This run uses the ASAP7 PDK with modified .lib files. The gates' delay, capacitance and power values were changed, so the results differ from those of the original ASAP7. The other PDK files (.lef, .gds, wire RC) are unchanged.

<file path="src/rtl/multi_dataflow_engine_monitor.sv">
// multi_dataflow_engine_monitor
// Engine-side controller/monitor between the HWPE ctrl FSM and the kernel adapter.
// It issues the kernel start pulse, reports ready/busy/done, and counts accepted
// beats on N_OUT output streams against lengths latched at job start. It also
// flags overruns (sticky) and stall timeouts (sticky ERR state).
// Ports:
//   clk_i, rst_i (async, active-high), clear_i (sync soft clear)
//   start_i, len_i[N_OUT*CNT_W], timeout_i[TO_W]   job request and parameters
//   k_ready_i, k_idle_i, k_done_i                 kernel adapter status
//   out_valid_i[N_OUT], out_ready_i[N_OUT]        output stream handshakes
//   k_start_o, ready_o, busy_o, done_o            control/status flags
//   cnt_o[N_OUT*CNT_W]                            per-stream accepted-beat counters
//   overrun_o, err_o                              sticky error flags
module multi_dataflow_engine_monitor #(
    parameter int unsigned N_OUT = 2,
    parameter int unsigned CNT_W = 16,
    parameter int unsigned TO_W  = 16
) (
    input  logic                   clk_i,
    input  logic                   rst_i,
    input  logic                   clear_i,
    input  logic                   start_i,
    input  logic [N_OUT*CNT_W-1:0] len_i,
    input  logic [TO_W-1:0]        timeout_i,
    input  logic                   k_ready_i,
    input  logic                   k_idle_i,
    input  logic                   k_done_i,
    input  logic [N_OUT-1:0]       out_valid_i,
    input  logic [N_OUT-1:0]       out_ready_i,
    output logic                   k_start_o,
    output logic                   ready_o,
    output logic                   busy_o,
    output logic                   done_o,
    output logic [N_OUT*CNT_W-1:0] cnt_o,
    output logic                   overrun_o,
    output logic                   err_o
);

    typedef enum logic [1:0] {StIdle, StRun, StDone, StErr} state_e;

    state_e                 r_state;
    state_e                 w_state_next;
    logic                   r_ready;
    logic                   r_kstart;
    logic                   r_kdone;
    logic                   r_overrun;
    logic [N_OUT*CNT_W-1:0] r_cnt;
    logic [N_OUT*CNT_W-1:0] r_len;
    logic [N_OUT*CNT_W-1:0] w_cnt_next;
    logic [TO_W-1:0]        r_timeout;
    logic [TO_W-1:0]        r_stall;
    logic [N_OUT-1:0]       w_hs;
    logic                   w_any_hs;
    logic                   w_start;
    logic                   w_all_cnt;
    logic                   w_overrun_hit;
    logic                   w_timeout_hit;

    assign w_hs     = out_valid_i & out_ready_i;
    assign w_any_hs = |w_hs;
    // A start request is only honoured while the registered ready flag is up.
    assign w_start  = (r_state == StIdle) && start_i && r_ready;
    assign w_timeout_hit = (r_timeout != '0) && (r_stall == r_timeout);

    // Per-stream counting: increment below length, otherwise hold and flag overrun.
    always_comb begin
        w_cnt_next    = r_cnt;
        w_overrun_hit = 1'b0;
        w_all_cnt     = 1'b1;
        for (int k = 0; k < int'(N_OUT); k++) begin
            if (r_cnt[k*CNT_W +: CNT_W] != r_len[k*CNT_W +: CNT_W]) begin
                w_all_cnt = 1'b0;
            end
            if (w_hs[k]) begin
                if (r_cnt[k*CNT_W +: CNT_W] < r_len[k*CNT_W +: CNT_W]) begin
                    w_cnt_next[k*CNT_W +: CNT_W] = r_cnt[k*CNT_W +: CNT_W] + CNT_W'(1);
                end else begin
                    w_overrun_hit = 1'b1;
                end
            end
        end
    end

    // Completion is judged on registered state, so it wins over a same-edge timeout.
    always_comb begin
        w_state_next = r_state;
        unique case (r_state)
            StIdle: begin
                if (w_start) w_state_next = StRun;
            end
            StRun: begin
                if (w_all_cnt && r_kdone) begin
                    w_state_next = StDone;
                end else if (w_timeout_hit) begin
                    w_state_next = StErr;
                end
            end
            StDone:  w_state_next = StIdle;
            StErr:   w_state_next = StErr;
            default: w_state_next = StIdle;
        endcase
    end

    always_ff @(posedge clk_i or posedge rst_i) begin
        if (rst_i) begin
            r_state   <= StIdle;
            r_ready   <= 1'b0;
            r_kstart  <= 1'b0;
            r_kdone   <= 1'b0;
            r_overrun <= 1'b0;
            r_cnt     <= '0;
            r_len     <= '0;
            r_timeout <= '0;
            r_stall   <= '0;
        end else if (clear_i) begin
            r_state   <= StIdle;
            r_ready   <= 1'b0;
            r_kstart  <= 1'b0;
            r_kdone   <= 1'b0;
            r_overrun <= 1'b0;
            r_cnt     <= '0;
            r_len     <= '0;
            r_timeout <= '0;
            r_stall   <= '0;
        end else begin
            r_state  <= w_state_next;
            r_ready  <= (r_state == StIdle) && (k_ready_i || k_idle_i);
            r_kstart <= w_start;
            if (w_start) begin
                r_len     <= len_i;
                r_timeout <= timeout_i;
                r_cnt     <= '0;
                r_kdone   <= 1'b0;
                r_stall   <= '0;
            end else if (r_state == StRun) begin
                r_cnt <= w_cnt_next;
                if (w_overrun_hit) r_overrun <= 1'b1;
                if (k_done_i) r_kdone <= 1'b1;
                if (w_any_hs) begin
                    r_stall <= '0;
                end else if (r_stall != '1) begin
                    r_stall <= r_stall + TO_W'(1);
                end
            end
        end
    end

    assign k_start_o = r_kstart;
    assign ready_o   = r_ready;
    assign busy_o    = (r_state == StRun);
    assign done_o    = (r_state == StDone);
    assign err_o     = (r_state == StErr);
    assign cnt_o     = r_cnt;
    assign overrun_o = r_overrun;

endmodule

</file>
<file path="config.mk">
export PLATFORM = asap7
export DESIGN_NAME = multi_dataflow_engine_monitor
export DESIGN_NICKNAME = d
export VERILOG_FILES = /design/src/rtl/multi_dataflow_engine_monitor.sv
export SDC_FILE = /design/constraint.sdc
export NUM_CORES = 1
export LEC_CHECK = 0
export BUFFER_PORTS_ARGS = -buffer_cell BUFx2_ASAP7_75t_R
export CORE_ASPECT_RATIO = 0.8
export CORE_UTILIZATION = 58
export CORNER = TC
export DETAILED_ROUTE_END_ITERATION = 10
export PLACE_DENSITY = 0.82
export SETUP_SLACK_MARGIN = 40.0
export SLEW_MARGIN = 20
export SYNTH_ARGS = -nofsm -noshare
export SYNTH_HDL_FRONTEND = slang
export SYNTH_SLANG_ARGS = --single-unit
export TC_NLDM_LIB_FILES = /design/modified/asap7sc7p5t_AO_RVT_TT_nldm_211120.lib /design/modified/asap7sc7p5t_INVBUF_RVT_TT_nldm_220122.lib /design/modified/asap7sc7p5t_OA_RVT_TT_nldm_211120.lib /design/modified/asap7sc7p5t_SIMPLE_RVT_TT_nldm_211120.lib /design/modified/asap7sc7p5t_SEQ_RVT_TT_nldm_220123.lib
</file>
<file path="constraint.sdc">
# times in ps, capacitances in fF
create_clock -name clk_i -period 675 [get_ports clk_i]
set_input_delay 135 -clock clk_i [delete_from_list [all_inputs] [get_ports clk_i]]
set_output_delay 135 -clock clk_i [all_outputs]
set_load 10 [all_outputs]
</file>
<file path="asap7_excerpts/config.mk">
# Some lines of asap7/config.mk
# The design's config.mk overrides what is set with ?=.
export DONT_USE_CELLS          = *x1p*_ASAP7* *xp*_ASAP7*
export DONT_USE_CELLS          += SDF* ICG*
export MIN_ROUTING_LAYER       ?= M2
export MIN_CLK_ROUTING_LAYER   ?= M4
export MAX_ROUTING_LAYER       ?= M7
</file>
<file path="asap7_excerpts/tech.lef">
# Some lines of asap7/lef/asap7_tech_1x_201209.lef
LAYER M2
  TYPE ROUTING ;
  DIRECTION HORIZONTAL ;
  WIDTH 0.018 ;
  PITCH 0.045 0.036 ;
END M2
LAYER M3
  TYPE ROUTING ;
  DIRECTION VERTICAL ;
  PITCH 0.036 ;
  WIDTH 0.018 ;
END M3
LAYER M4
  TYPE ROUTING ;
  DIRECTION HORIZONTAL ;
  PITCH 0.048 ;
  WIDTH 0.024 ;
END M4
LAYER M5
  TYPE ROUTING ;
  DIRECTION VERTICAL ;
  PITCH 0.048 ;
  WIDTH 0.024 ;
END M5
LAYER M6
  TYPE ROUTING ;
  DIRECTION HORIZONTAL ;
  PITCH 0.064 ;
  WIDTH 0.032 ;
END M6
LAYER M7
  TYPE ROUTING ;
  DIRECTION VERTICAL ;
  PITCH 0.064 ;
  WIDTH 0.032 ;
  TYPE ROUTING ;
  DIRECTION VERTICAL ;
END M7
# Some lines of asap7/lef/asap7sc7p5t_28_R_1x_220121a.lef
SITE asap7sc7p5t
  CLASS CORE ;
  SIZE 0.054 BY 0.270 ;
END asap7sc7p5t
</file>
<file path="asap7_excerpts/setRC.tcl">
# Some lines of asap7/setRC.tcl
# Resistance in kohm and capacitance in fF, per um of wire. Final timing uses extracted values instead.
set_layer_rc -layer M2 -resistance 4.62311E-02 -capacitance 1.84542E-01
set_layer_rc -layer M3 -resistance 3.63251E-02 -capacitance 1.53955E-01
set_layer_rc -layer M4 -resistance 2.03083E-02 -capacitance 1.89434E-01
set_layer_rc -layer M5 -resistance 1.93005E-02 -capacitance 1.71593E-01
set_layer_rc -layer M6 -resistance 1.18619E-02 -capacitance 1.76146E-01
set_layer_rc -layer M7 -resistance 1.25311E-02 -capacitance 1.47030E-01
set_wire_rc -signal -resistance 3.23151E-02 -capacitance 1.73323E-01
set_wire_rc -clock -resistance 5.13971E-02 -capacitance 1.44549E-01
</file>
<file path="asap7_excerpts/modified/cells.lib">
/* modified .lib: these are not the original PDK's values */
/* Excerpt of the modified library that the flow read. It holds, for a selection of cell families,
   the type with the most instances after synthesis of the first run. It also covers part of the
   worst setup path after synthesis of the first run. Some of that path's arcs have their delay
   table, with only the index points near the path's slews and loads. Where several tables fit an
   arc's edges, the slowest sets its delay; tables that set no delay on this path are left out. The
   other tables are samples, cut to their first index points. Units and nominal conditions, the same
   in each file, are given once. Everything else is left out. */
/* /design/modified/asap7sc7p5t_AO_RVT_TT_nldm_211120.lib (modified) */
library (asap7sc7p5t_AO_RVT_TT_nldm_211120) {
  delay_model : table_lookup;
  capacitive_load_unit (1,ff);
  leakage_power_unit : "1pW";
  time_unit : "1ps";
  voltage_unit : "1V";
  nom_voltage : 0.7;
  lu_table_template (delay_template_7x7_x1) {
    variable_1 : input_net_transition;
    variable_2 : total_output_net_capacitance;
  }
  cell (AO211x2_ASAP7_75t_R) {
    area : 0.23328;
    pin (Y) {
      direction : output;
      function : "(A1 * A2) + (B) + (C)";
      timing () {
        related_pin : "A2";
        timing_sense : positive_unate;
        timing_type : combinational;
        cell_rise (delay_template_7x7_x1) {
          index_1 ("10, 20, 40, 80");
          index_2 ("2.88, 5.76");
          values ( \
            "53.0163, 64.1293", \
            "56.7509, 67.8396", \
            "64.3474, 75.424", \
            "76.5703, 87.8597" \
          );
        }
      }
      timing () {
        related_pin : "C";
        timing_sense : positive_unate;
        timing_type : combinational;
        when : "(A1 * !A2 * !B)";
        cell_rise (delay_template_7x7_x1) {
          index_1 ("160, 320");
          index_2 ("1.44, 2.88");
          values ( \
            "89.7531, 96.8114", \
            "119.478, 127.691" \
          );
        }
      }
    }
    pin (A1) {
      direction : input;
      capacitance : 0.958931;
    }
    pin (A2) {
      direction : input;
      capacitance : 0.903533;
    }
    pin (B) {
      direction : input;
      capacitance : 0.869342;
    }
    pin (C) {
      direction : input;
      capacitance : 0.911461;
    }
  }
  cell (AO22x1_ASAP7_75t_R) {
    area : 0.13122;
    leakage_power () {
      value : 67.9985;
    }
    pin (Y) {
      direction : output;
      function : "(A1 * A2) + (B1 * B2)";
    }
    pin (A1) {
      direction : input;
      capacitance : 0.395683;
    }
    pin (A2) {
      direction : input;
      capacitance : 0.433091;
    }
    pin (B1) {
      direction : input;
      capacitance : 0.420748;
    }
    pin (B2) {
      direction : input;
      capacitance : 0.448849;
    }
  }
}
/* /design/modified/asap7sc7p5t_INVBUF_RVT_TT_nldm_220122.lib (modified) */
library (asap7sc7p5t_INVBUF_RVT_TT_nldm_211120) {
  lu_table_template (delay_template_7x7_x1) {
    variable_1 : input_net_transition;
    variable_2 : total_output_net_capacitance;
  }
  cell (BUFx2_ASAP7_75t_R) {
    area : 0.0729;
    leakage_power () {
      value : 68.213;
    }
    pin (Y) {
      direction : output;
      function : "A";
    }
    pin (A) {
      direction : input;
      capacitance : 0.710591;
    }
  }
  cell (BUFx3_ASAP7_75t_R) {
    area : 0.08748;
    pin (Y) {
      direction : output;
      function : "A";
      timing () {
        related_pin : "A";
        timing_sense : positive_unate;
        timing_type : combinational;
        cell_rise (delay_template_7x7_x1) {
          index_1 ("40, 80");
          index_2 ("5.76, 11.52");
          values ( \
            "51.7272, 64.3648", \
            "63.293, 75.9403" \
          );
        }
      }
    }
    pin (A) {
      direction : input;
      capacitance : 0.837355;
    }
  }
  cell (INVx1_ASAP7_75t_R) {
    area : 0.04374;
    leakage_power () {
      value : 19.4403;
    }
    pin (Y) {
      direction : output;
      function : "!A";
      timing () {
        related_pin : "A";
        timing_sense : negative_unate;
        timing_type : combinational;
        cell_rise (delay_template_7x7_x1) {
          index_1 ("40, 80");
          index_2 ("5.76, 11.52, 23.04, 46.08");
          values ( \
            "60.3425, 94.3946, 162.775, 300.174", \
            "82.0226, 117.709, 185.775, 322.409" \
          );
        }
      }
    }
    pin (A) {
      direction : input;
      capacitance : 0.886497;
    }
  }
}
/* /design/modified/asap7sc7p5t_OA_RVT_TT_nldm_211120.lib (modified) */
library (asap7sc7p5t_OA_RVT_TT_nldm_211120) {
  lu_table_template (delay_template_7x7_x1) {
    variable_1 : input_net_transition;
    variable_2 : total_output_net_capacitance;
  }
  power_lut_template (power_template_7x7_x1) {
    variable_1 : input_transition_time;
    variable_2 : total_output_net_capacitance;
  }
  cell (OA211x2_ASAP7_75t_R) {
    area : 0.11664;
    leakage_power () {
      value : 95.0676;
    }
    pin (Y) {
      direction : output;
      function : "(A1 * B * C) + (A2 * B * C)";
      timing () {
        related_pin : "A1";
        timing_sense : positive_unate;
        timing_type : combinational;
        cell_rise (delay_template_7x7_x1) {
          index_1 ("5, 10");
          index_2 ("1.44, 2.88");
          values ( \
            "28.9146, 33.5162", \
            "30.4633, 35.0707" \
          );
        }
      }
      internal_power () {
        related_pin : "C";
        when : "(!A1 * A2 * B)";
        rise_power (power_template_7x7_x1) {
          index_1 ("5, 10, 20");
          index_2 ("1.44, 2.88, 5.76");
          values ( \
            "0.105822, 0.109298, 0.113739", \
            "0.104713, 0.108267, 0.113014", \
            "0.103924, 0.107205, 0.111666" \
          );
        }
      }
    }
    pin (A1) {
      direction : input;
      capacitance : 0.488092;
    }
    pin (A2) {
      direction : input;
      capacitance : 0.516908;
    }
    pin (B) {
      direction : input;
      capacitance : 0.393812;
    }
    pin (C) {
      direction : input;
      capacitance : 0.404454;
    }
  }
}
/* /design/modified/asap7sc7p5t_SIMPLE_RVT_TT_nldm_211120.lib (modified) */
library (asap7sc7p5t_SIMPLE_RVT_TT_nldm_211120) {
  lu_table_template (delay_template_7x7_x1) {
    variable_1 : input_net_transition;
    variable_2 : total_output_net_capacitance;
  }
  power_lut_template (power_template_7x7_x1) {
    variable_1 : input_transition_time;
    variable_2 : total_output_net_capacitance;
  }
  cell (AND2x2_ASAP7_75t_R) {
    area : 0.08748;
    leakage_power () {
      value : 107.846;
    }
    pin (Y) {
      direction : output;
      function : "(A * B)";
      timing () {
        related_pin : "B";
        timing_sense : positive_unate;
        timing_type : combinational;
        cell_rise (delay_template_7x7_x1) {
          index_1 ("40, 80, 160");
          index_2 ("1.44, 2.88");
          values ( \
            "45.8214, 51.5775", \
            "56.4027, 62.2215", \
            "70.3135, 76.4524" \
          );
        }
      }
    }
    pin (A) {
      direction : input;
      capacitance : 0.599324;
    }
    pin (B) {
      direction : input;
      capacitance : 0.652639;
    }
  }
  cell (MAJx2_ASAP7_75t_R) {
    area : 0.13122;
    leakage_power () {
      value : 86.522;
    }
    pin (Y) {
      direction : output;
      function : "(A * B) + (A * C) + (B * C)";
      timing () {
        related_pin : "A";
        timing_sense : positive_unate;
        timing_type : combinational;
        cell_rise (delay_template_7x7_x1) {
          index_1 ("5, 10, 20");
          index_2 ("1.44, 2.88, 5.76");
          values ( \
            "26.1678, 30.8112, 38.6953", \
            "27.9491, 32.5832, 40.467", \
            "31.8551, 36.4711, 44.3539" \
          );
        }
      }
    }
    pin (A) {
      direction : input;
      capacitance : 0.615547;
    }
    pin (B) {
      direction : input;
      capacitance : 1.16154;
    }
    pin (C) {
      direction : input;
      capacitance : 0.98778;
    }
  }
  cell (NAND2x1_ASAP7_75t_R) {
    area : 0.08748;
    leakage_power () {
      value : 37.4066;
    }
    pin (Y) {
      direction : output;
      function : "(!A) + (!B)";
      timing () {
        related_pin : "A";
        timing_sense : negative_unate;
        timing_type : combinational;
        cell_rise (delay_template_7x7_x1) {
          index_1 ("5, 10, 20");
          index_2 ("0.72, 1.44");
          values ( \
            "11.4148, 14.6754", \
            "13.3018, 16.6694", \
            "17.3258, 20.63" \
          );
        }
      }
    }
    pin (A) {
      direction : input;
      capacitance : 1.13871;
    }
    pin (B) {
      direction : input;
      capacitance : 1.13888;
    }
  }
  cell (NOR2x1_ASAP7_75t_R) {
    area : 0.08748;
    leakage_power () {
      value : 36.9283;
    }
    pin (Y) {
      direction : output;
      function : "(!A * !B)";
      timing () {
        related_pin : "A";
        timing_sense : negative_unate;
        timing_type : combinational;
        cell_rise (delay_template_7x7_x1) {
          index_1 ("5, 10, 20");
          index_2 ("0.72, 1.44");
          values ( \
            "15.9534, 20.7761", \
            "18.538, 23.3987", \
            "22.6415, 28.0503" \
          );
        }
      }
    }
    pin (A) {
      direction : input;
      capacitance : 1.45197;
    }
    pin (B) {
      direction : input;
      capacitance : 1.47491;
    }
  }
  cell (OR3x1_ASAP7_75t_R) {
    area : 0.08748;
    leakage_power () {
      value : 39.5146;
    }
    pin (Y) {
      direction : output;
      function : "(A) + (B) + (C)";
      timing () {
        related_pin : "A";
        timing_sense : positive_unate;
        timing_type : combinational;
        cell_rise (delay_template_7x7_x1) {
          index_1 ("5, 10");
          index_2 ("0.72, 1.44");
          values ( \
            "16.4978, 20.2926", \
            "18.5757, 22.3633" \
          );
        }
      }
    }
    pin (A) {
      direction : input;
      capacitance : 0.603339;
    }
    pin (B) {
      direction : input;
      capacitance : 0.564123;
    }
    pin (C) {
      direction : input;
      capacitance : 0.564415;
    }
  }
  cell (TIEHIx1_ASAP7_75t_R) {
    area : 0.04374;
    leakage_power () {
      value : 0.552405;
    }
    pin (H) {
      direction : output;
      function : "1";
    }
  }
  cell (XNOR2x1_ASAP7_75t_R) {
    area : 0.17496;
    pin (Y) {
      direction : output;
      function : "(A * B) + (!A * !B)";
      timing () {
        related_pin : "B";
        timing_sense : positive_unate;
        timing_type : combinational;
        when : "A";
        cell_rise (delay_template_7x7_x1) {
          index_1 ("20, 40, 80, 160");
          index_2 ("0.72, 1.44");
          values ( \
            "34.9281, 38.032", \
            "40.6392, 43.8793", \
            "49.3714, 52.7302", \
            "61.3562, 64.9416" \
          );
        }
      }
    }
    pin (A) {
      direction : input;
      capacitance : 1.70191;
    }
    pin (B) {
      direction : input;
      capacitance : 1.69831;
    }
  }
  cell (XNOR2x2_ASAP7_75t_R) {
    area : 0.16038;
    leakage_power () {
      value : 106.442;
    }
    pin (Y) {
      direction : output;
      function : "(A * B) + (!A * !B)";
      internal_power () {
        related_pin : "B";
        when : "!A";
        rise_power (power_template_7x7_x1) {
          index_1 ("5, 10");
          index_2 ("1.44, 2.88, 5.76");
          values ( \
            "0.381959, 0.388073, 0.39408", \
            "0.378871, 0.384731, 0.390519" \
          );
        }
      }
    }
    pin (A) {
      direction : input;
      capacitance : 1.08937;
    }
    pin (B) {
      direction : input;
      capacitance : 1.05319;
    }
  }
}
/* /design/modified/asap7sc7p5t_SEQ_RVT_TT_nldm_220123.lib (modified) */
library (asap7sc7p5t_SEQ_RVT_TT_nldm_220123) {
  lu_table_template (delay_template_7x7) {
    variable_1 : input_net_transition;
    variable_2 : total_output_net_capacitance;
  }
  power_lut_template (passive_power_template_7x1) {
    variable_1 : input_transition_time;
  }
  cell (DFFASRHQNx1_ASAP7_75t_R) {
    area : 0.37908;
    leakage_power () {
      value : 207.76;
    }
    pin (QN) {
      direction : output;
      function : "IQN";
      timing () {
        related_pin : "CLK";
        timing_sense : non_unate;
        timing_type : rising_edge;
        cell_fall (delay_template_7x7) {
          index_1 ("5, 10");
          index_2 ("2.88, 5.76");
          values ( \
            "84.6923, 101.613", \
            "86.8712, 103.792" \
          );
        }
      }
    }
    pin (CLK) {
      direction : input;
      capacitance : 0.462899;
      internal_power () {
        when : "(!D * !RESETN * !SETN * !QN)";
        rise_power (passive_power_template_7x1) {
          index_1 ("5, 10, 20");
          values ( \
            "0.202931, 0.200722, 0.197013" \
          );
        }
      }
    }
    pin (D) {
      direction : input;
      capacitance : 0.561679;
    }
    pin (RESETN) {
      direction : input;
      capacitance : 0.73979;
    }
    pin (SETN) {
      direction : input;
      capacitance : 1.07945;
    }
    ff (IQN,IQNN) {
      clear : "!SETN";
      clocked_on : "CLK";
      next_state : "!D";
      preset : "!RESETN";
    }
  }
}
</file>
Results with the modified .lib:
# The excerpt's cells in the synthesized netlist of the first run
# cell_type count total_area_um2
set synth_cell_usage {}
lappend synth_cell_usage {DFFASRHQNx1 102 38.666}
lappend synth_cell_usage {OA211x2 72 8.398}
lappend synth_cell_usage {NAND2x1 54 4.724}
lappend synth_cell_usage {INVx1 51 2.231}
lappend synth_cell_usage {XNOR2x2 31 4.972}
lappend synth_cell_usage {AND2x2 22 1.925}
lappend synth_cell_usage {BUFx2 21 1.531}
lappend synth_cell_usage {OR3x1 18 1.575}
lappend synth_cell_usage {AO22x1 12 1.575}
lappend synth_cell_usage {NOR2x1 10 0.875}
lappend synth_cell_usage {AO211x2 3 0.700}
lappend synth_cell_usage {MAJx2 2 0.262}
lappend synth_cell_usage {BUFx3 2 0.175}
lappend synth_cell_usage {XNOR2x1 1 0.175}
lappend synth_cell_usage {TIEHIx1 1 0.044}
lappend synth_cell_usage {{types not in the excerpt (30)} 146 16.986}
lappend synth_cell_usage {total 548 84.812}

# Cell delays on the worst setup path before layout of the first run
# OpenSTA, ideal clock, no wires.
dict set report synth_path_start {
  path_kind {reg2reg}
  launch_clock_arrival_ps 0.0
}
# cell_type arc edges input_transition_ps output_load_fF arc_delay_ps out_arrival_ps
set synth_path_arcs {}
lappend synth_path_arcs {DFFASRHQNx1 {CLK -> QN} {rise -> fall} 0.0 3.58 86.6 86.6}
lappend synth_path_arcs {INVx1 {A -> Y} {fall -> rise} 53.7 13.17 112.1 198.8}
lappend synth_path_arcs {AO211x2 {C -> Y} {rise -> rise} 181.1 0.42 88.6 287.4}
lappend synth_path_arcs {AO22x1 {B1 -> Y} {rise -> rise} 22.2 0.51 38.7 326.1}
lappend synth_path_arcs {AO221x1 {B2 -> Y} {rise -> rise} 18.5 1.92 53.1 379.1}
lappend synth_path_arcs {AO211x2 {A2 -> Y} {rise -> rise} 39.3 5.29 73.4 452.5}
lappend synth_path_arcs {BUFx3 {A -> Y} {rise -> rise} 49.4 9.79 63.3 515.8}
lappend synth_path_arcs {XNOR2x1 {B -> Y} {rise -> rise} 53.3 0.65 43.2 559.0}
lappend synth_path_arcs {AND2x2 {B -> Y} {rise -> rise} 55.9 0.56 46.5 605.5}
dict set report synth_path_end {
  arrival_ps 605.5
  t_required_ps 644.8
  path_slack_ps 39.3
}

Results with the modified .lib:
==> impl_results.md, run 1 <==
- Endpoints failing setup: 0
- DIE HEIGHT: about 13 um
- Clk Tree Root Cell: BUFx4_ASAP7_75t_R
- Count of final hold-check violations: 0
- Type of origin of the critical path: flop
- Syn_area_per_cell: ~0.15 um^2
- Fraction of final layout cells sized beyond drive strength 1: 0.3978
- Stage delay of the slowest cell on the critical path: about 110 ps
- Via count: 6,194
- Worst path arrival time: ~710 ps
- CP Data Required Time: just under 800 ps
- Family with the most delay on the worst path: compound AO/OA/AOI/OAI gates
- IR Drop Worst-Case VDD: approximately 1300 uV
- CTS tree: built
- Synthesized flop and latch total: between 100 and 150
- Worst setup skew after layout: 8.380 ps
- Worst-skew pair later-pin latency: roughly 120 ps
- Worst Setup Path Type: reg -> reg
- Share of the clock period used by the worst path after layout: 0.9132
- Detailed-placement wirelength estimate: about 1300 um
- Measured slew at the worst slew-check pin: roughly 220 ps
- Power share of the combinational group: 0.257
- Buffer levels on the longest clock path: 2
- MaxCap Viol Count: 0
- Number of non-filler instances in the completed layout: slightly above 800
- Sink count of the clock tree: just over 100
- Most instantiated flip-flop cell in the synthesis netlist: DFFASRHQNx1_ASAP7_75t_R
- Fill cells: ~720
- Final-layout worst hold slack: 46.20 ps
- Async set or reset register ratio after synthesis: 1.000
- Clk network pwr share: 0.333
- Vias per inst: between 7 and 8
- Final weighted congestion of routability-driven global placement: approximately 0.56
- Hold Buf Count CTS: 0
- Core area: about 140 um^2
- Fraction of M2 tracks used by global routing: 0.2513
- Worst Path Max Fanout: 23
- Number of placement rows: 39
- Post-synth design cell area: between 80 and 90 um^2
- Area grow syn2layout: 16.71%
- Final core occ: 0.6991
- M4 usage in global routing: 0.04245
- Number of instances in the synthesized netlist: about 550
- Die Outline Area: a little under 200 um^2
- Number of max-slew violations in the final report: 0
- Lkg Pwr: slightly above 40 nW
- Final WL: approximately 1700 um
- Cell-internal power: 0.1333 mW
- Critical path cell sequence: XNOR2x2 -> OA21x2 -> AO222x2 -> AO32x1 -> AO211x2 -> OR3x4 -> XNOR2x2 -> AND2x2
- Number of clock buffers inserted by TritonCTS: 9
- Crit-path most repeated cell: XNOR2x2_ASAP7_75t_R
- Capturing element type of the critical path: flop
- Number of I/O pins: 97
- Number of distinct library cells after synthesis: 45
- Unrepaired setup endpoints after global routing: false
- Count of unresolved DRC violations after routing: 0
- Seq pwr share: 0.410
- Net switching power: between 0.1 and 0.15 mW
- Number of nets in the layout: approximately 800
- Wire length per cell after detailed routing: 2.128 um
- Initial standard-cell utilization of the core: 0.5990
- Drt first-iter violations: 171
- Clock slew at the register clock pins of the worst setup and hold paths: roughly 44 ps
- Critical path's slowest cell: DFFASRHQNx1_ASAP7_75t_R
- Switching part of the total power: 0.4306
- Antenna diode count: 0
- Run status: complete, no violations
- Grt ovf: 0
- Worst min-delay path category: in -> reg
- Deepest level of the CTS H-tree: 3
- Upper clock frequency limit: roughly 1600 MHz
- Total power divided by cell area: roughly 2400 nW/um^2
- Minimum clock period after layout: around 620 ps
- Aggregate negative setup slack: 0 ps
- Antenna violation net count after detailed routing: 0
- Number of optimization iterations in the first detailed-route pass: 4
- GRT Max-Usage Layer: M2
- Wire length of the first global-routing pass: 2789 um
- GRT Total Usage: 0.1078
- Vias in the first global route: about 5,600
- Headroom to the max-slew limit: 0.3268
- Cell Count Post-Placement: just over 800
- Port bufs: 96
- Number of buffers and inverters on the critical path: 0
- Portion of the post-synthesis area used by sequential elements: 0.4559
- Pin count of the biggest net entering global routing: 75
- Number of warnings printed during yosys synthesis: 1
- GR Util M3: 0.2140
- Die W: 15.52 um
- Most used cells in the layout excluding fill and tap cells: 102 x DFFASRHQNx1_ASAP7_75t_R, 102 x TIEHIx1_ASAP7_75t_R, 98 x BUFx2_ASAP7_75t_R, 72 x OA211x2_ASAP7_75t_R, 54 x NAND2x1_ASAP7_75t_R
## state kept, by name (all words and copies together), names as in the netlist
register   flops
cnt_o         32
k_start_o      1
overrun_o      1
r_kdone        1
r_len         32
r_stall       16
r_state        2
r_timeout     16
ready_o        1
## routing by layer
metal	part of all wire	up-vias	wire, um
M1	-	2239	-
M2	0.35	3401	608
M3	0.50	481	870
M4	0.12	73	212
M5	0.034	0	59
M6	0	0	0
M7	0	-	0
## cells by family after synthesis
family,synth area share
and+or+nand+nor,0.1857
AOI/OAI and AO/OA,0.2176
DFF,0.4559
buffers and inverters,0.05003
xor gates and xnor gates,0.08716
adders and majority gates,0.003094
other,0.0005157
## layout make-up
| class | instances | area [um^2] | area share |
|---|---|---|---|
| multi-input cells | 368 | 41.89 | 0.4232 |
| repair buffers | 108 | 8.165 | 0.08249 |
| flip-flops and latches | 102 | 38.67 | 0.3906 |
| clock buffers | 11 | 1.064 | 0.01075 |
| inverters | 53 | 2.464 | 0.02489 |
| well taps | 78 | 2.274 | 0.02298 |
| tie cells | 102 | 4.461 | 0.04507 |
## power groups by stage
stage                     sequential [mW]  clock [mW]  combinational [mW]
final                              0.0959      0.0780              0.0602
after global routing               0.0965      0.0832              0.0637
after CTS                          0.0958      0.0784              0.0595
after detailed placement           0.0989           0              0.0592
after global placement             0.0988           0              0.0582
after floorplan                    0.0976           0              0.0476
## final timing paths
check                                     startpoint                       end  slack, ps  depth (start not counted)
worst max-delay path            cnt_o[6]$_DFFE_PP0P_      cnt_o[3]$_DFFE_PP0P_         59                          8
max in group asynchronous                      rst_i     r_len[12]$_DFFE_PP0P_        421                          3
worst min-delay path                    timeout_i[6]  r_timeout[6]$_DFFE_PP0P_         46                          2
worst min register to register   r_kdone$_DFFE_PP0P_       r_kdone$_DFFE_PP0P_         84                          1
worst max register to register  cnt_o[6]$_DFFE_PP0P_      cnt_o[3]$_DFFE_PP0P_         59                          8
min in group asynchronous                      rst_i      r_len[4]$_DFFE_PP0P_         61                          2
## worst reg2reg max path, stage by stage (launching register included)
cell	delay, ps
DFFASRHQNx1_ASAP7_75t_R	112
XNOR2x2_ASAP7_75t_R	73
OA21x2_ASAP7_75t_R	23
AO222x2_ASAP7_75t_R	71
AO32x1_ASAP7_75t_R	60
AO211x2_ASAP7_75t_R	60
OR3x4_ASAP7_75t_R	95
XNOR2x2_ASAP7_75t_R	67
AND2x2_ASAP7_75t_R	33
## synth_stat cells, types with 8 or more instances
library cell / count / area share
DFFASRHQNx1_ASAP7_75t_R: 102 / 0.46
OA211x2_ASAP7_75t_R: 72 / 0.099
NAND2x1_ASAP7_75t_R: 54 / 0.056
INVx1_ASAP7_75t_R: 51 / 0.026
XNOR2x2_ASAP7_75t_R: 31 / 0.059
AND2x2_ASAP7_75t_R: 22 / 0.023
OAI21x1_ASAP7_75t_R: 22 / 0.030
BUFx2_ASAP7_75t_R: 21 / 0.018
OR3x1_ASAP7_75t_R: 18 / 0.019
AND3x1_ASAP7_75t_R: 15 / 0.015
OR4x1_ASAP7_75t_R: 14 / 0.017
XOR2x2_ASAP7_75t_R: 14 / 0.026
AO22x1_ASAP7_75t_R: 12 / 0.019
OR2x2_ASAP7_75t_R: 11 / 0.011
AO21x1_ASAP7_75t_R: 10 / 0.010
NOR2x1_ASAP7_75t_R: 10 / 0.010
AOI21x1_ASAP7_75t_R: 8 / 0.011
## what timing repair did
item,CTS,global route
setup buffers,0,6
gates resized for setup,0,1
endpoints found under the setup margin,0,2
## metrics by stage
| stage | total power [mW] | worst slack (ps) | cell area, um^2 |
|---|---|---|---|
| floorplan | 0.1452 | 43.93 | 89.24 |
| global placement | 0.1570 | 64.54 | 97.37 |
| detailed placement | 0.1581 | 55.90 | 97.37 |
| CTS | 0.2337 | 50.32 | 98.43 |
| global route | 0.2434 | 43.36 | 98.98 |
| finish | 0.2341 | 58.62 | 98.98 |
Power figures use the tool's default switching activity.
==> run 2: changes to the inputs <==
==> constraint.sdc (replaced) <==
# times in ps, capacitances in fF
create_clock -name clk_i -period 593 [get_ports clk_i]
set_input_delay 118.6 -clock clk_i [delete_from_list [all_inputs] [get_ports clk_i]]
set_output_delay 118.6 -clock clk_i [all_outputs]
set_load 10 [all_outputs]
Results with the modified .lib:
==> run 2 against run 1 <==
Against the previous run: critical endpoint is now cnt_o[30]$_DFFE_PP0P_; largest power group unchanged; cell area rose by 3.3%; routed wire length rose by 2.6%; critical path type unchanged; via count rose by 2.7%; clock-buffer cell count rose by 2; final cell count rose by 3.9%; register-to-register slack got worse by 26 ps.
==> impl_results.md, run 2 (synthesized netlist as in run 1, its figures left out) <==
- Run status: complete, no violations
- Aggregate negative setup slack: 0 ps (unchanged)
- Count of final hold-check violations: 0 (unchanged)
- Worst Setup Path Type: reg -> reg
- Initial standard-cell utilization of the core: 0.5990 (unchanged)
- Worst Path Max Fanout: 5 (-78%)
- Final core occ: 0.7225 (+0.02338)
- Cell Count Post-Placement: 818 (+1.6%)
- Wire length per cell after detailed routing: 2.101 um (-1.3%)
- Worst min-delay path category: in -> reg
- Number of placement rows: 39 (unchanged)
- Endpoints failing setup: 0 (unchanged)
- Cell depth of the worst flop-to-flop path: 8 (unchanged)
- Lkg Pwr: 44.51 nW (+7.9%)
- Endpoint of the worst-slack reg-to-reg timing path: cnt_o[30]$_DFFE_PP0P_
- Die W: 15.52 um (unchanged)
- Final weighted congestion of routability-driven global placement: 0.5915 (+5.8%)
- Fill cells: 749 (+4.6%)
- Total power divided by cell area: 2715 nW/um^2 (+15%)
- Number of non-filler instances in the completed layout: 854 (+3.9%)
- Worst setup skew after layout: 8.267 ps (-0.1136 ps)
- Final WL: 1794 um (+2.6%)
- Antenna violation net count after detailed routing: 0 (unchanged)
- Hold Buf Count CTS: 0 (unchanged)
- Headroom to the max-slew limit: 0.4077 (+0.08094)
- Number of max-slew violations in the final report: 0 (unchanged)
- Count of unresolved DRC violations after routing: 0 (unchanged)
- Number of clock buffers inserted by TritonCTS: 9 (unchanged)
- MaxCap Viol Count: 0 (unchanged)
- Vias per inst: 7.448 (-1.2%)
- Antenna diode count: 0 (unchanged)
- Die Outline Area: 198.9 um^2 (unchanged)
- Drt first-iter violations: 202 (+18%)
- Clk Tree Root Cell: BUFx4_ASAP7_75t_R
- CTS tree: built
- Number of nets in the layout: 830 (+3.4%)
- Vias in the first global route: 5,793 (+2.9%)
- Worst path arrival time: 656 ps (-54 ps)
- Area grow syn2layout: 20.61%
- CP Data Required Time: 689 ps (-80 ps)
- Reg-to-reg startpoint: cnt_o[19]$_DFFE_PP0P_
- Storage cell area: 38.67 um^2 (unchanged)
- Deepest level of the CTS H-tree: 3 (unchanged)
- Worst Hold Launch: len_i[12]
- Port bufs: 96 (unchanged)
- Unrepaired setup endpoints after global routing: true
- Area occupied by multi-input gates: 42.27 um^2 (+0.91%)
- DIE HEIGHT: 12.82 um (unchanged)
- IR Drop Worst-Case VDD: 1547 uV (+20%)
- Grt ovf: 0 (unchanged)
- Clock slew at the register clock pins of the worst setup and hold paths: 45 ps (about the same)
- Sink of the worst hold path: r_len[12]$_DFFE_PP0P_
- Core area: 141.6 um^2 (unchanged)
- GRT Total Usage: 0.1103 (+0.002467)
- Worst-skew pair later-pin latency: 119 ps (about the same)
- Number of optimization iterations in the first detailed-route pass: 6 (+2)
- Upper clock frequency limit: 1785 MHz (+10%)
- Number of I/O pins: 97 (unchanged)
- Type of origin of the critical path: flop
- Capturing element type of the critical path: flop
- Pin count of the biggest net entering global routing: 51 (-32%)
- Measured slew at the worst slew-check pin: 189.5 ps (-25.90 ps)
- Total power draw: 0.2777 mW (+19%)
- R2r setup slk: 33 ps (-26 ps)
- Buffer levels on the longest clock path: 2 (unchanged)
- Minimum clock period after layout: 560.1 ps (-56.31 ps)
- Via count: 6,361 (+2.7%)
- Sink count of the clock tree: 102 (unchanged)
- Wire length of the first global-routing pass: 2853 um (+2.3%)
- Detailed-placement wirelength estimate: 1327 um (+1.9%)
- Most used cells in the layout excluding fill and tap cells: 102 x DFFASRHQNx1_ASAP7_75t_R, 102 x TIEHIx1_ASAP7_75t_R, 100 x BUFx2_ASAP7_75t_R, 72 x OA211x2_ASAP7_75t_R, 54 x NAND2x1_ASAP7_75t_R
- Fraction of final layout cells sized beyond drive strength 1: 0.4407 (+0.04287)
- Hold Path Cell Cnt: 2 (unchanged)
- Share of the clock period used by the worst path after layout: 0.9445 (+0.03131)
[run 2: cell count changes in the layout (fill, tap and decap cells not counted), sizes merged]
cell,before,now
AO211,3,4
OR3,19,20
INV,53,56
BUF,119,146
[run 2: power breakdown]
group | switching (mW) | internal [mW]
sequential | 0.0114 | 0.0977
clock | 0.0649 | 0.0311
combinational | 0.0439 | 0.0288
[run 2: area by class of cell]
class | instances | area share
Tap cell | 78 | 0.02223
Clock buffer | 13 | 0.01183
Clock inverter | 3 | 0.001283
Sequential cell | 102 | 0.3780
Inverter | 53 | 0.02694
Multi-Input combinational cell | 370 | 0.4132
Tie cell | 102 | 0.04361
Timing Repair Buffer | 133 | 0.1029
[run 2: how the worst max path moves through the flow]
stage | from | end | slack [ps] | depth (start not counted)
after floorplan | cnt_o[5]$_DFFE_PP0P_ | cnt_o[4]$_DFFE_PP0P_ | -17 | 9
after global placement | cnt_o[19]$_DFFE_PP0P_ | cnt_o[30]$_DFFE_PP0P_ | 33 | 8
after detailed placement | cnt_o[19]$_DFFE_PP0P_ | cnt_o[30]$_DFFE_PP0P_ | 21 | 8
after CTS | cnt_o[19]$_DFFE_PP0P_ | cnt_o[30]$_DFFE_PP0P_ | 36 | 8
after global routing | cnt_o[16]$_DFFE_PP0P_ | cnt_o[30]$_DFFE_PP0P_ | 22 | 8
final | cnt_o[19]$_DFFE_PP0P_ | cnt_o[30]$_DFFE_PP0P_ | 33 | 8
[run 2: critical path, stage by stage (launching register included)]
cell and delay [ps]:
DFFASRHQNx1_ASAP7_75t_R 106, XNOR2x2_ASAP7_75t_R 67, OA211x2_ASAP7_75t_R 43, AO22x1_ASAP7_75t_R 48
AO221x2_ASAP7_75t_R 70, AO211x2_ASAP7_75t_R 59, AO21x1_ASAP7_75t_R 58, XNOR2x2_ASAP7_75t_R 53
AND2x2_ASAP7_75t_R 33
[run 2: layer usage]
layer  routed length, um  GRT usage
M7                     0          0
M3                   894     0.2200
M2                   620     0.2549
M6                     0          0
M4                   230    0.04461
M5                    50    0.02232
[run 2: per-stage QoR]
| step | cell area [um^2] | hold WS (ps) | setup slack [ps] |
|---|---|---|---|
| after floorplan | 89.61 | 79.77 | -16.73 |
| after global placement | 98.93 | 85.33 | 32.59 |
| after detailed placement | 98.93 | 86.40 | 21.11 |
| after CTS | 101.6 | 26.08 | 35.71 |
| after global routing | 102.3 | 19.27 | 21.94 |
| final | 102.3 | 29.44 | 32.93 |
[run 2: repair_timing]
action / 4_1_cts / 5_1_grt
setup buffers: 12 / 5
setup endpoints to repair: 17 / 17
resized for setup: 1 / 3
pin swaps: 9 / 6
cloned: 2 / 1
